===== config.mk =====
export PLATFORM = ihp-sg13g2
export DESIGN_NAME = evatop_discharge_seq
export DESIGN_NICKNAME = d
export VERILOG_FILES = /design/src/rtl/evatop_discharge_seq.sv
export SDC_FILE = /design/constraint.sdc
export NUM_CORES = 1
export LEC_CHECK = 0
export ABC_CLOCK_PERIOD_IN_PS = 2900
export BUFFER_PORTS_ARGS = -buffer_cell sg13g2_buf_4
export CAP_MARGIN = 20
export CORE_AREA = 22 22 85 88
export DETAILED_ROUTE_END_ITERATION = 7
export DIE_AREA = 0 0 107 110
export PLACE_DENSITY_LB_ADDON = 0.25
export SLEW_MARGIN = 20
export SYNTH_ARGS = -nofsm -noshare
export SYNTH_HDL_FRONTEND = slang
export SYNTH_SLANG_ARGS = --single-unit

===== constraint.sdc =====
create_clock -name CLK -period 2.9 [get_ports CLK]
set_input_delay 0.29 -clock CLK [delete_from_list [all_inputs] [get_ports CLK]]
set_output_delay 0.29 -clock CLK [all_outputs]
set_load 0.005 [all_outputs]

===== src/rtl/evatop_discharge_seq.sv =====
// EVA top emulation-supply discharge sequencer.
// Debounced request drives EMVDD, then EMEVDD discharge windows.
module evatop_discharge_seq #(
    parameter int DEB_CYC = 16,
    parameter int DIS_CYC = 1024,
    parameter int GAP_CYC = 64,
    parameter int CNT_W   = 12
) (
    input  logic       CLK,
    input  logic       RESET,
    input  logic       PSEUDOON31,
    input  logic       CLK60MHZLOCK,
    output logic       DISEMVDD_EN,
    output logic       DISEMEVDD_EN,
    output logic       DISBUSY,
    output logic       DISDONE,
    output logic       DISABORT,
    output logic [2:0] DISSTATE
);

    typedef enum logic [2:0] {
        IDLE     = 3'd0,
        DEB      = 3'd1,
        DIS_VDD  = 3'd2,
        GAP      = 3'd3,
        DIS_EVDD = 3'd4,
        HOLD     = 3'd5
    } state_t;

    localparam logic [CNT_W-1:0] DEB_LAST = CNT_W'(DEB_CYC - 1);
    localparam logic [CNT_W-1:0] DIS_LAST = CNT_W'(DIS_CYC - 1);
    localparam logic [CNT_W-1:0] GAP_LAST = CNT_W'(GAP_CYC - 1);
    localparam logic [CNT_W-1:0] CNT_ONE  = CNT_W'(1);

    state_t           state_q;
    state_t           state_d;
    logic [CNT_W-1:0] cnt_q;
    logic             s1_q;
    logic             req_s;
    logic             done_q;
    logic             done_d;
    logic             abort_q;
    logic             abort_d;
    logic             ok;

    assign ok = req_s & CLK60MHZLOCK;

    always_comb begin
        state_d = state_q;
        done_d  = 1'b0;
        abort_d = 1'b0;
        unique case (state_q)
            IDLE: begin
                if (ok) state_d = DEB;
            end
            DEB: begin
                if (!ok) state_d = IDLE;
                else if (cnt_q == DEB_LAST) state_d = DIS_VDD;
            end
            DIS_VDD: begin
                if (!ok) begin
                    state_d = IDLE;
                    abort_d = 1'b1;
                end else if (cnt_q == DIS_LAST) begin
                    state_d = GAP;
                end
            end
            GAP: begin
                if (!ok) begin
                    state_d = IDLE;
                    abort_d = 1'b1;
                end else if (cnt_q == GAP_LAST) begin
                    state_d = DIS_EVDD;
                end
            end
            DIS_EVDD: begin
                // abort wins over a coincident terminal count
                if (!ok) begin
                    state_d = IDLE;
                    abort_d = 1'b1;
                end else if (cnt_q == DIS_LAST) begin
                    state_d = HOLD;
                    done_d  = 1'b1;
                end
            end
            HOLD: begin
                if (!req_s) state_d = IDLE;
            end
            default: state_d = IDLE;
        endcase
    end

    always_ff @(posedge CLK) begin
        if (RESET) begin
            s1_q    <= 1'b0;
            req_s   <= 1'b0;
            state_q <= IDLE;
            cnt_q   <= '0;
            done_q  <= 1'b0;
            abort_q <= 1'b0;
        end else begin
            s1_q    <= PSEUDOON31;
            req_s   <= s1_q;
            state_q <= state_d;
            cnt_q   <= (state_d != state_q) ? '0 : cnt_q + CNT_ONE;
            done_q  <= done_d;
            abort_q <= abort_d;
        end
    end

    assign DISEMVDD_EN  = (state_q == DIS_VDD);
    assign DISEMEVDD_EN = (state_q == DIS_EVDD);
    assign DISBUSY      = (state_q == DEB) || (state_q == DIS_VDD) ||
                          (state_q == GAP) || (state_q == DIS_EVDD);
    assign DISDONE      = done_q;
    assign DISABORT     = abort_q;
    // illegal codes read back as 0 for the single cycle before recovery
    assign DISSTATE     = (state_q <= HOLD) ? state_q : 3'd0;

endmodule


==> results of run 1 <==
==> per-layer routing <==
metal | track usage (%) | wire length (µm) | vias up
Metal1 | - | - | 464
Metal2 | 9.72 | 1680 | 349
Metal3 | 6.34 | 1200 | 4
Metal4 | 0 | 33 | 0
Metal5 | 0 | 0 | -
==> sequential cells by signal, indices dropped and copies added (netlist names) <==
register  count
cnt_q        12
state_q       3
DISABORT      1
DISDONE       1
req_s         1
s1_q          1
==> final cells by class <==
type                    instances  area [µm²]  area share (%)
repair buffers                 14         181            7.92
tie cells                      19         138            6.02
clock buffers                   5        45.4            1.98
inverters                       3        16.3           0.713
multi-input cells              86         974            42.5
flip-flops and latches         19         931            40.6
clock inverters                 1        5.44           0.238
==> worst register-to-register path, stage delays in order, from the launching register on <==
cell and delay (ns):
sg13g2_dfrbpq_1 0.23, sg13g2_nor4_2 0.21, sg13g2_nand3_1 0.23, sg13g2_o21ai_1 0.15, sg13g2_and4_2 0.25, sg13g2_buf_1 0.24, sg13g2_nor3_2 0.09
==> through the flow <==
| step | util, % | cell area [µm²] | total power, W | hold slack [ns] |
|---|---|---|---|---|
| after floorplan | - | 2120 | 0.000379 | 0.243 |
| after global placement | 55.5 | 2240 | 0.000384 | 0.253 |
| after detailed placement | 55.5 | 2240 | 0.000384 | 0.258 |
| after CTS | 56.7 | 2290 | 0.000473 | 0.235 |
| after global routing | 56.7 | 2290 | 0.000486 | 0.222 |
| final | 56.7 | 2290 | 0.000470 | 0.244 |
==> cells in the mapped netlist (all sizes together) <==
| library cell | n | share of area [%] |
|---|---|---|
| or4 | 1 | 0.73 |
| nor2b | 3 | 1.4 |
| xor2 | 7 | 5.1 |
| nand4 | 3 | 1.6 |
| nand3b | 2 | 1.3 |
| nand2b | 2 | 0.91 |
| tiehi | 1 | 0.36 |
| a22oi | 1 | 0.54 |
| nand3 | 4 | 1.8 |
| and4 | 3 | 2.3 |
| nor2 | 7 | 2.5 |
| a221oi | 1 | 0.73 |
| and2 | 4 | 1.8 |
| xnor2 | 5 | 3.6 |
| nor3 | 10 | 8.2 |
| buf | 4 | 3.3 |
| dfrbpq | 19 | 47 |
| inv | 3 | 0.82 |
| or2 | 1 | 0.45 |
| o21ai | 5 | 2.3 |
| nand2 | 10 | 3.6 |
| or3 | 3 | 2.0 |
| and3 | 1 | 0.64 |
| a21o | 2 | 1.3 |
| nor4 | 5 | 3.3 |
| a21oi | 6 | 2.7 |
==> kinds of logic (layout without fill, tap and decap cells) <==
logic type / count (synthesis) / after routing
flip-flops: 19 / 19
buffers and inverters: 7 / 23
AND/OR/NAND/NOR: 59 / 59
AO/OA/AOI/OAI: 15 / 15
XOR/XNOR: 12 / 12
other: 1 / 19
==> worst paths after layout <==
check	startpoint	end	slack, ns
setup / recovery	cnt_q[10]$_SDFF_PP0_	cnt_q[4]$_SDFF_PP0_	1.38
hold / removal	RESET	req_s$_SDFF_PP0_	0.24
setup reg to reg	cnt_q[10]$_SDFF_PP0_	cnt_q[4]$_SDFF_PP0_	1.38
hold reg to reg	s1_q$_SDFF_PP0_	req_s$_SDFF_PP0_	0.26
==> power breakdown <==
group / internal, W / switching, W
registers: 0.000358 / 0.00000312
logic: 0.00000726 / 0.0000108
clock network: 0.0000353 / 0.0000551
==> impl_summary.md, run 1 <==
Run status
The flow ran to the end, and the final reports show no timing, DRC or antenna violations.

STA
Summed over all failing endpoints, the final setup total negative slack is 0 ns. The worst path uses 52.5% of the clock period. The final critical path time including I/O delays and setup is 1.52 ns. The final worst clock skew is 0.00597 ns.

The achievable clock frequency is 656 MHz. The slack of the critical path is 1.38 ns. Measured against its own limit, the worst slew margin works out to 90.3%. The number of slew-limit violations in the final report came to 0. The max-fanout violation count was 0. Setup repair after global routing left no endpoint under its margin. The final hold violation count came to 0. For the pin with the worst max-slew slack, the measured transition is 0.243 ns.

The number of setup violations in the final report is 0.

Die
The number of well taps is 0. The die covers 11,800 µm². In this run the vertical extent of the chip is 110 µm. The initial cell density of the core is 49.3%.

12 I/O pins were placed. In this run the horizontal extent of the chip is 107 µm. The number of standard-cell rows in the floorplan is 17. The region available for standard cell placement spans 4040 µm².

Pwr
In this run the static leakage power is 119 nW. IR analysis of the VDD net gives a maximum drop of 0.00166 V. In this run the power density over the cells is 205 nW/µm².

Synthesis
The post-synthesis simple-gate area fraction is 32.6%. Counting flops and latches in the post-synthesis netlist gives 19. The synthesized netlist occupies a cell area of 1990 µm². Synthesis handed over a netlist of 113 instances. The post-synthesis share of cell area spent on xor and xnor gates is 8.74%. For this run, the number of Yosys warnings is 1. The sequential-to-total area share from yosys stat is 46.7%. Summing the areas of all compound-gate instances in the mapped netlist gives 7.55% of the synthesized area. The post-synthesis area per instance is 17.6 µm². The mux contribution to synthesized area is 0%. After synthesis, the largest family of logic cells by area is simple AND/OR/NAND/NOR gates. The distinct cell type count after synthesis is 30.

Worst setup path
The slowest stage of the critical path is the sg13g2_and4_2 cell. The endpoint type of the worst setup path is a register. The data required time at the worst endpoint is 2.97 ns. The signal on the critical path passes through nor4_2 > nand3_1 > o21ai_1 > and4_2 > buf_1 > nor3_2. Together, buffers and inverters on the worst path number 1. The delay contributed by the slowest stage of the critical path is 0.25 ns. On the critical path the largest part of the delay comes from simple AND/OR/NAND/NOR gates. Along the worst path, the maximum fanout reaches 8. Data on the critical path arrives at its endpoint at 1.59 ns. The critical path is of the reg -> reg type. The startpoint kind of the worst setup timing path is a register. The number of cells on the worst reg-to-reg path is 6.

The depth of the critical timing path with buffers and inverters included is 6.

Drt
The DRC violations left is 0. For this block, the initial DRC count from the detailed router was 54. For this run, the detailed router's first-pass iteration total came to 4. For this block, the via count after detailed routing is 817. The remaining antenna violation count is 0. The via-per-instance ratio is 5.56. The wire length after detailed routing is 2.92 mm. After detailed routing, the average wire length per cell comes to 19.8 µm.

Clock network
The clock transition at the registers of the reported paths is 0.06 ns. The number of levels in the clock H-tree is 2. After clock tree synthesis, the setup repair step added 0 buffers. Counting every sink on the clock net gives 19. The number of clock buffers inserted by TritonCTS is 5. The number of resized instances in the post-cts repair step is 0. The tree is rooted in a sg13g2_buf_2. The clock tree from TritonCTS is built. In this run the deepest clock path goes through 2 buffers. The clock latency on the worst-skew pair is 0.19 ns. The hold-fix buffer count after cts is 0.

Placement
Routability-driven placement finished with a final weighted congestion of 0.464. The HPWL after detailed placement is 2.29 mm. The count of placed standard cells including taps is 141.

At the placement stage, the worst setup path has a slack of 1.41 ns. The number of I/O port buffers is 11.

Min path
In this run the worst hold path is classified as in -> reg. The number of cells traversed by the worst hold path is 2.

Layout
For this run, the number of standard cells in the final layout without fillers is 147. For this run, the post-layout net count is 152. The count of inserted antenna diode cells is 0. The area added between synthesis and finish is 14.9%. The library cells used most frequently in the layout, excluding fill and tap cells, are 19 x sg13g2_dfrbpq_1, 19 x sg13g2_tiehi, 11 x sg13g2_buf_4, 10 x sg13g2_nand2_1, 10 x sg13g2_nor3_2. The share of layout cells above drive strength 1 is 19.7%. The filler cells instantiated in the layout total 224.

Global routing
The number of antenna violations at the first check in global routing was 0. The wire length of the first global-routing pass is 5.00 mm. The maximum number of pins on one net before global-route repair is 9. The number of global-route vias before repair came to 894. Global routing finished with a remaining overflow of 0. Across every metal layer, demand over resource in global routing totals 3.93%.

Run
The max-capacitance violation count is 0.
No activity file was read; power rests on OpenSTA's default activity.
==> inputs of run 2 (changes only) <==
Settings changed: ABC_CLOCK_PERIOD_IN_PS 2900 to 1500.
Clock period 2.9 ns to 1.5 ns, I/O delays scaled along.
==> run 2 against run 1 <==
- fmax grew 13%
- hold slack worse by 0.14 ns
- register-to-register slack worse by 1.2 ns
- die area is the same
- via count is 4.9% higher
- clock power is 90% higher
- critical path depth stayed put
- critical endpoint is now cnt_q[0]$_SDFF_PP0_
==> impl_summary.md, run 2 (same netlist as run 1, synthesis figures left out) <==
Run status
The flow ran to the end, and the final reports show no timing, DRC or antenna violations.

Worst setup path
Traced cell by cell, the critical path runs through nor4_2 > nand3_1 > o21ai_1 > and4_2 > buf_8 > nor3_2. Grouping stages by cell kind, the critical path spends the most delay in simple AND/OR/NAND/NOR gates. The arrival time at the worst endpoint came to 1.42 ns (-0.17 ns). The endpoint type of the worst setup path is a register. The number of buffer and inverter stages on the critical path was 1 (unchanged). The reg-to-reg setup timing slack is 0.16 ns (-1.22 ns).

The worst setup path is launched from a register. The highest net fanout along the worst path is 8 (unchanged). The worst setup path category is reg -> reg.

The reg-to-reg critical path endpoint is cnt_q[0]$_SDFF_PP0_. The slowest stage of the critical path belongs to the cell sg13g2_and4_2. The worst register-to-register path begins at cnt_q[10]$_SDFF_PP0_. The data required time at the worst endpoint is 1.57 ns (-1.40 ns).

The logic depth of the worst register-to-register path was 6 (unchanged). The delay contributed by the slowest stage of the critical path is 0.27 ns (+0.02 ns).

Run
The max-capacitance violation count is 0 (unchanged).

Layout
The count of inserted antenna diode cells is 0 (unchanged). The net count reported at finish was 153 (+0.66%). The final design instance area without fill is 2320 µm² (+1.3%). The share of layout cells above drive strength 1 is 20.9% (+1.2 points).

The area growth from synthesis to layout is 16.5%. Leaving out fill and tap cells, the most frequent cells in the layout are 19 x sg13g2_dfrbpq_1, 19 x sg13g2_tiehi, 12 x sg13g2_buf_4, 10 x sg13g2_nand2_1, 10 x sg13g2_nor3_2. The fill cell instance count of the final layout is 218 (-2.7%). The register with the most flip-flops in the final layout is cnt_q. The post-route non-filler standard cell count is 148 (+0.68%). The largest registers in the layout are cnt_q: 12 flops, state_q: 3 flops. The number of flip-flops under the largest register name was 12 (unchanged).

Clock network
The post-CTS setup-driven buffer insertion count was 0 (unchanged). The number of sinks handled by clock tree synthesis is 19 (unchanged). The clock latency on the worst-skew pair is 0.19 ns (about the same). The clock transition at the registers of the reported paths is 0.06 ns (about the same).

CTS placed an instance of sg13g2_buf_2 at the clock tree root. The number of resized instances in the post-cts repair step is 0 (unchanged). The number of clock buffers inserted by TritonCTS was 5 (unchanged). The number of levels in the clock H-tree is 2 (unchanged). The hold-fix buffer count after cts came to 0 (unchanged). The clock tree from TritonCTS is built. The buffer depth of the longest clock path is 2 (unchanged).

STA
The number of slew-limit violations in the final report came to 0 (unchanged). The achievable clock frequency is 744 MHz (+13%). The ratio of final minimum period to clock period is 89.7% (+37 points).

The final worst clock skew is 0.00539 ns (-0.000575 ns). The relative slew slack is 89.0% (-1.3 points). The number of setup violations in the final report is 0 (unchanged). The max-fanout violation count is 0 (unchanged). Setup repair after global routing left no endpoint under its margin. The final critical path time including I/O delays and setup is 1.34 ns (-0.179 ns). The total negative slack for setup checks is 0 ns (unchanged).

The final hold violation count is 0 (unchanged). The slack of the critical path came to 0.155 ns (-1.22 ns). The pin slew with the least headroom to its limit is 0.276 ns (+0.0337 ns).

Global routing
The number of antenna violations at the first check in global routing is 0 (unchanged). The number of global-route vias before repair is 858 (-4.0%). The wire length of the first global-routing pass was 5.10 mm (+2.0%). The aggregate global-route resource usage is 4.03% (+0.11 points). The maximum number of pins on one net before global-route repair is 9 (unchanged). The leftover overflow at the end of global routing was 0 (unchanged).

Pwr
The power per standard cell area is 391 nW/µm² (+91%). The sum of internal, switching and leakage power came to 0.000907 W (+93%). The switching portion of total power came to 14.4% (-0.25 points). The power share of the combinational group is 4.1% (+0.3 points). The total net switching power is 0.000131 W (+90%). The clock share of power is 18.9% (-0.4 points). The leakage power figure is 119 nW (+0.18%). The peak ir drop on the vdd network was 0.00463 V (+180%). The portion of total power attributed to sequential cells is 76.9% (about the same). The cell-internal power was 0.000776 W (+94%).

Drt
The DRC violations left came to 0 (unchanged). The wire length after detailed routing came to 2.99 mm (+2.5%). The via-per-instance ratio came to 5.79 (+4.2%). The routed length per instance is 20.2 µm (+1.8%). The number of violations reported at the end of detailed-routing iteration 0 is 73 (+35%). The remaining antenna violation count is 0 (unchanged). The number of iterations in the first detailed-routing pass is 4 (unchanged). The number of vias in the routed layout came to 857 (+4.9%).

Min path
The critical hold path startpoint is PSEUDOON31. For hold timing, the worst endpoint is s1_q$_SDFF_PP0_. The worst hold path belongs to the class in -> reg. The number of cells traversed by the worst hold path was 2 (unchanged).

Placement
The post-detailed-placement cell area was 2270 µm² (+1.4%). The number of I/O port buffers was 11 (unchanged). The count of placed standard cells including taps was 142 (+0.71%). The routability-driven placement congestion ratio is 0.464 (about the same). The HPWL reported at the end of detailed placement is 2.28 mm (-0.17%). The setup slack after placement is 0.219 ns (-1.19 ns).

Die
The placeable core region was 4040 µm² (unchanged). The area of the die was 11,800 µm² (unchanged). The number of I/O pins came to 12 (unchanged). The number of well taps is 0 (unchanged). The width of the die was 107 µm (unchanged). The initial cell density of the core was 49.3% (unchanged). The number of standard-cell rows in the floorplan is 17 (unchanged). The vertical die dimension is 110 µm (unchanged).
==> run 2: cell types whose count changed in the layout (fill, tap and decap cells not counted), sizes merged <==
cell  previous run  this run
buf             19        20
==> run 2: power by group through the flow <==
stage | sequential (W) | combinational [W] | clock [W]
after floorplan | 0.000708 | 0.0000248 | 0
after global placement | 0.000709 | 0.0000354 | 0
after detailed placement | 0.000709 | 0.0000364 | 0
after CTS | 0.000697 | 0.0000366 | 0.000180
after global routing | 0.000698 | 0.0000416 | 0.000196
final | 0.000698 | 0.0000375 | 0.000172
==> run 2: per-stage QoR <==
stage | utilization (%) | hold WS, ns
finish | 57.5 | 0.105
global route | 57.5 | 0.0811
floorplan | - | 0.203
global placement | 56.2 | 0.253
CTS | 57.5 | 0.0950
detailed placement | 56.2 | 0.254
==> run 2: final cells by class <==
cell class / instances / area (µm²) / share of cell area (%)
Clock buffer: 5 / 45.4 / 1.95
Clock inverter: 1 / 5.44 / 0.234
Inverter: 3 / 16.3 / 0.703
Multi-Input combinational cell: 86 / 974 / 42.0
Sequential cell: 19 / 931 / 40.1
Tie cell: 19 / 138 / 5.94
Timing Repair Buffer: 15 / 212 / 9.14
==> run 2: how the worst max path moves through the flow <==
stage / cells past startpoint / startpoint / endpoint / slack [ns]
final: 6 / cnt_q[10]$_SDFF_PP0_ / cnt_q[0]$_SDFF_PP0_ / 0.16
after global routing: 6 / cnt_q[10]$_SDFF_PP0_ / cnt_q[0]$_SDFF_PP0_ / 0.05
after CTS: 6 / cnt_q[10]$_SDFF_PP0_ / cnt_q[2]$_SDFF_PP0_ / 0.19
after detailed placement: 5 / cnt_q[0]$_SDFF_PP0_ / cnt_q[10]$_SDFF_PP0_ / 0.22
after global placement: 5 / cnt_q[0]$_SDFF_PP0_ / cnt_q[10]$_SDFF_PP0_ / 0.21
after floorplan: 7 / cnt_q[0]$_SDFF_PP0_ / cnt_q[11]$_SDFF_PP0_ / 0.31
==> run 2: worst register-to-register path, stage delays in order (launching register included) <==
cell and delay, ns:
sg13g2_dfrbpq_1 0.22, sg13g2_nor4_2 0.21, sg13g2_nand3_1 0.23, sg13g2_o21ai_1 0.14, sg13g2_and4_2 0.27, sg13g2_buf_8 0.12, sg13g2_nor3_2 0.04
==> run 2: metal layers <==
layer | share of wire, % | wire (µm) | global-route usage (%) | up-vias
Metal1 | - | - | - | 464
Metal2 | 58 | 1730 | 10.3 | 380
Metal3 | 41 | 1230 | 6.24 | 13
Metal4 | 0.94 | 28 | 0 | 0
Metal5 | 0 | 0 | 0 | -
==> inputs of run 3 (changes only) <==
Settings changed: ABC_AREA from default to 1.
==> run 3 against run 2 <==
- critical path depth increased by 5
- via count decreased by 6.8%
- hold slack got worse by 0.0067 ns
- global-route usage decreased by 0.42 points
- worst setup slack got worse by 0.075 ns
- count of clock-buffer cells in the layout unchanged
- die area unchanged
- power increased by 1.0%
- largest power group unchanged
==> impl_summary.md, run 3 <==
Run status
The run finished with clean final reports.

Drt
The total length of routed Metal4 wires is 34 µm (+21%). The number of iterations in the first detailed-routing pass is 3 (-1). The via-per-instance ratio was 4.99 (-14%). The number of vias in the routed layout is 799 (-6.8%). The remaining antenna violation count is 0 (unchanged).

The wire length after detailed routing came to 2.83 mm (-5.2%). The wire length on Metal2 is 1.64 mm (-4.8%). The DRC violations left is 0 (unchanged). The Metal3 layer wire length in the routed design is 1.16 mm (-6.2%). The number of violations reported at the end of detailed-routing iteration 0 is 61 (-16%).

The routed length per instance is 17.7 µm (-12%).

Layout
The post-route non-filler standard cell count is 160 (+8.1%). The net count reported at finish came to 165 (+7.8%). The number of flip-flops under the largest register name is 12 (unchanged). The largest registers in the layout are cnt_q: 12 flops, state_q: 3 flops. The share of layout cells above drive strength 1 is 28.7% (+7.8 points). The final design instance area without fill came to 2350 µm² (+1.2%). Leaving out fill and tap cells, the most frequent cells in the layout are 19 x sg13g2_tiehi, 17 x sg13g2_dfrbpq_1, 15 x sg13g2_nor3_2, 13 x sg13g2_inv_1, 12 x sg13g2_buf_4. The area growth from synthesis to layout is 22.4%. The register ranked first by flip-flop count is cnt_q. The most common cell after layout, fill and taps aside is sg13g2_tiehi. The count of inserted antenna diode cells came to 0 (unchanged).

Die
The number of I/O pins came to 12 (unchanged). The initial cell density of the core came to 47.5% (-1.8 points). The number of well taps is 0 (unchanged). The area of the die came to 11,800 µm² (unchanged). The vertical die dimension is 110 µm (unchanged).

The placeable core region came to 4040 µm² (unchanged). The width of the die was 107 µm (unchanged). The number of standard-cell rows in the floorplan is 17 (unchanged).

Worst setup path
Walking the worst path, the cells encountered are nand2_2 > nor3_2 > nand4_1 > nor3_2 > nand3_1 > nand2_1 > nand2_2 > nand3_1 > nand2_2 > buf_8 > nor3_2. The delay contributed by the slowest stage of the critical path is 0.20 ns (-0.07 ns). The worst setup path is of the reg -> reg kind. The highest net fanout along the worst path is 8 (unchanged). STA classifies the critical path endpoint as a register. The kind of cell with the highest combined delay along the critical path is simple AND/OR/NAND/NOR gates. The arrival time at the worst endpoint is 1.49 ns (+0.07 ns). The reg-to-reg setup timing slack was 0.08 ns (-0.07 ns). The data required time at the worst endpoint is 1.57 ns (about the same). The critical path's slowest cell is sg13g2_dfrbpq_2.

The worst setup path is launched from a register. The number of buffer and inverter stages on the critical path is 1 (unchanged).

STA
The achievable clock frequency is 704 MHz (-5.3%). The final critical path time including I/O delays and setup was 1.42 ns (+0.0748 ns). The number of slew-limit violations in the final report is 0 (unchanged). The number of setup violations in the final report was 0 (unchanged). The slack of the critical path came to 0.0804 ns (-0.0748 ns). The relative slew slack is 91.2% (+2.3 points). The worst hold margin is 0.0981 ns (-0.00673 ns). The pin slew with the least headroom to its limit came to 0.220 ns (-0.0566 ns).

The final hold violation count was 0 (unchanged). The ratio of final minimum period to clock period was 94.6% (+5.0 points). The final worst clock skew is 0.00739 ns (+0.00200 ns). The max-fanout violation count came to 0 (unchanged).

Pwr
The power per standard cell area was 390 nW/µm² (-0.13%). The sum of internal, switching and leakage power came to 0.000917 W (+1.0%). The peak ir drop on the vdd network was 0.00243 V (-48%). The leakage power figure came to 115 nW (-2.9%).

Clock network
The buffer depth of the longest clock path is 2 (unchanged). The number of sinks handled by clock tree synthesis came to 19 (unchanged). The clock transition at the registers of the reported paths is 0.06 ns (about the same).

The number of clock buffers inserted by TritonCTS came to 5 (unchanged). The number of levels in the clock H-tree is 2 (unchanged). The clock latency on the worst-skew pair is 0.19 ns (about the same). The hold-fix buffer count after cts is 0 (unchanged). The clock root buffer is sg13g2_buf_2. TritonCTS built the clock tree.

Synthesis
Ranked by total cell area, the synthesized netlist is headed by sg13g2_dfrbpq_1 48%, sg13g2_nor3_2 11%, sg13g2_xnor2_1 6.0%. The share of Yosys cell area claimed by the top area cell type is 48.5% (+1.8 points). The number of warnings issued by yosys is 1 (unchanged). The sequential-to-total area share from yosys stat is 48.5% (+1.8 points).

The post-synthesis instance area is 1920 µm² (-3.7%). The number of synthesized register bits is 19 (unchanged). The biggest area contributor in the post-synthesis netlist is sg13g2_dfrbpq_1. The distinct cell type count after synthesis is 22 (-27%).

Yosys instantiated no cell more often than sg13g2_dfrbpq_1. In the synthesized netlist, the cells that appear most often are 19 x sg13g2_dfrbpq_1, 13 x sg13g2_nor3_2, 12 x sg13g2_inv_1. The post-synthesis instance total is 115 (+1.8%). The post-synthesis area per instance is 16.7 µm² (-5.4%). The most frequently used flop master after synthesis is sg13g2_dfrbpq_1.

Placement
The count of placed standard cells including taps is 147 (+3.5%). The HPWL reported at the end of detailed placement is 2.18 mm (-4.4%). The number of I/O port buffers came to 11 (unchanged). The post-detailed-placement cell area is 2220 µm² (-2.4%).

The setup slack after placement is 0.0623 ns (-0.156 ns). The routability-driven placement congestion ratio was 0.453 (-2.3%).

Global routing
The Metal3 track demand over resource is 5.67% (-0.57 points). The leftover overflow at the end of global routing is 0 (unchanged). The number of global-route vias before repair came to 816 (-4.9%).

The Metal4 demand-to-capacity share in global routing is 0% (unchanged). The wire length of the first global-routing pass is 4.46 mm (-13%). The aggregate global-route resource usage came to 3.61% (-0.42 points). The global routing stage identified its most utilized layer as Metal2. The number of antenna violations at the first check in global routing is 0 (unchanged). The maximum number of pins on one net before global-route repair is 9 (unchanged). The Metal2 track demand over resource in global routing was 9.15% (-1.2 points).

Run
The max-capacitance violation count came to 0 (unchanged).

Min path
In this run the worst hold path is classified as in -> reg.
run 3: cell families (layout without fill, tap and decap cells):
group | count (synthesis) | in the layout | synth area share, %
simple gates | 63 | 63 | 33.7
flops | 19 | 19 | 48.5
buf+inv | 15 | 42 | 6.24
xor+xnor | 9 | 9 | 6.81
compound gates | 8 | 8 | 4.35
other cells | 1 | 19 | 0.378
run 3: worst register-to-register path: stages (launching register included):
cell and delay (ns):
sg13g2_dfrbpq_2 0.20, sg13g2_nand2_2 0.07, sg13g2_nor3_2 0.16, sg13g2_nand4_1 0.19, sg13g2_nor3_2 0.13, sg13g2_nand3_1 0.11
sg13g2_nand2_1 0.06, sg13g2_nand2_2 0.07, sg13g2_nand3_1 0.05, sg13g2_nand2_2 0.09, sg13g2_buf_8 0.11, sg13g2_nor3_2 0.07
run 3: where the power goes:
part	total (W)	switching (W)	internal, W
Sequential	0.000697	0.00000323	0.000693
Combinational	0.0000451	0.0000247	0.0000203
Clock	0.000175	0.000107	0.0000682
Total	0.000917	0.000135	0.000782
run 3: final timing paths:
check / from / end / cells past startpoint
setup / recovery: cnt_q[0]$_SDFF_PP0_ / cnt_q[11]$_SDFF_PP0_ / 11
hold / removal: PSEUDOON31 / s1_q$_SDFF_PP0_ / 2
setup reg to reg: cnt_q[0]$_SDFF_PP0_ / cnt_q[11]$_SDFF_PP0_ / 11
hold reg to reg: s1_q$_SDFF_PP0_ / req_s$_SDFF_PP0_ / 1
run 3: final cells by class:
| type | count | area, µm² |
|---|---|---|
| tie | 19 | 138 |
| clock buffer | 5 | 45.4 |
| fill | 231 | 1690 |
| sequential | 19 | 934 |
| timing repair buffer | 23 | 274 |
| clock inverter | 1 | 5.44 |
| inverter | 13 | 72.6 |
| multi-input combinational | 80 | 880 |
run 3: routing by layer:
layer   share of wire (%)  vias up
Metal2                 58      331
Metal4                1.2        0
Metal3                 41        6
Metal5                  0        -
Metal1                  -      462
run 3: through the flow:
step                      utilization (%)  setup TNS (ns)
final                                58.2               0
after global routing                 58.2          -0.131
after CTS                            56.1               0
after detailed placement             54.9               0
after global placement               54.9               0
after floorplan                         -               0
run 3: what timing repair did:
item	CTS	global route
hold endpoints to repair	0	0
setup buffers	0	7
resized for setup	0	8
endpoints found under the setup margin	0	12
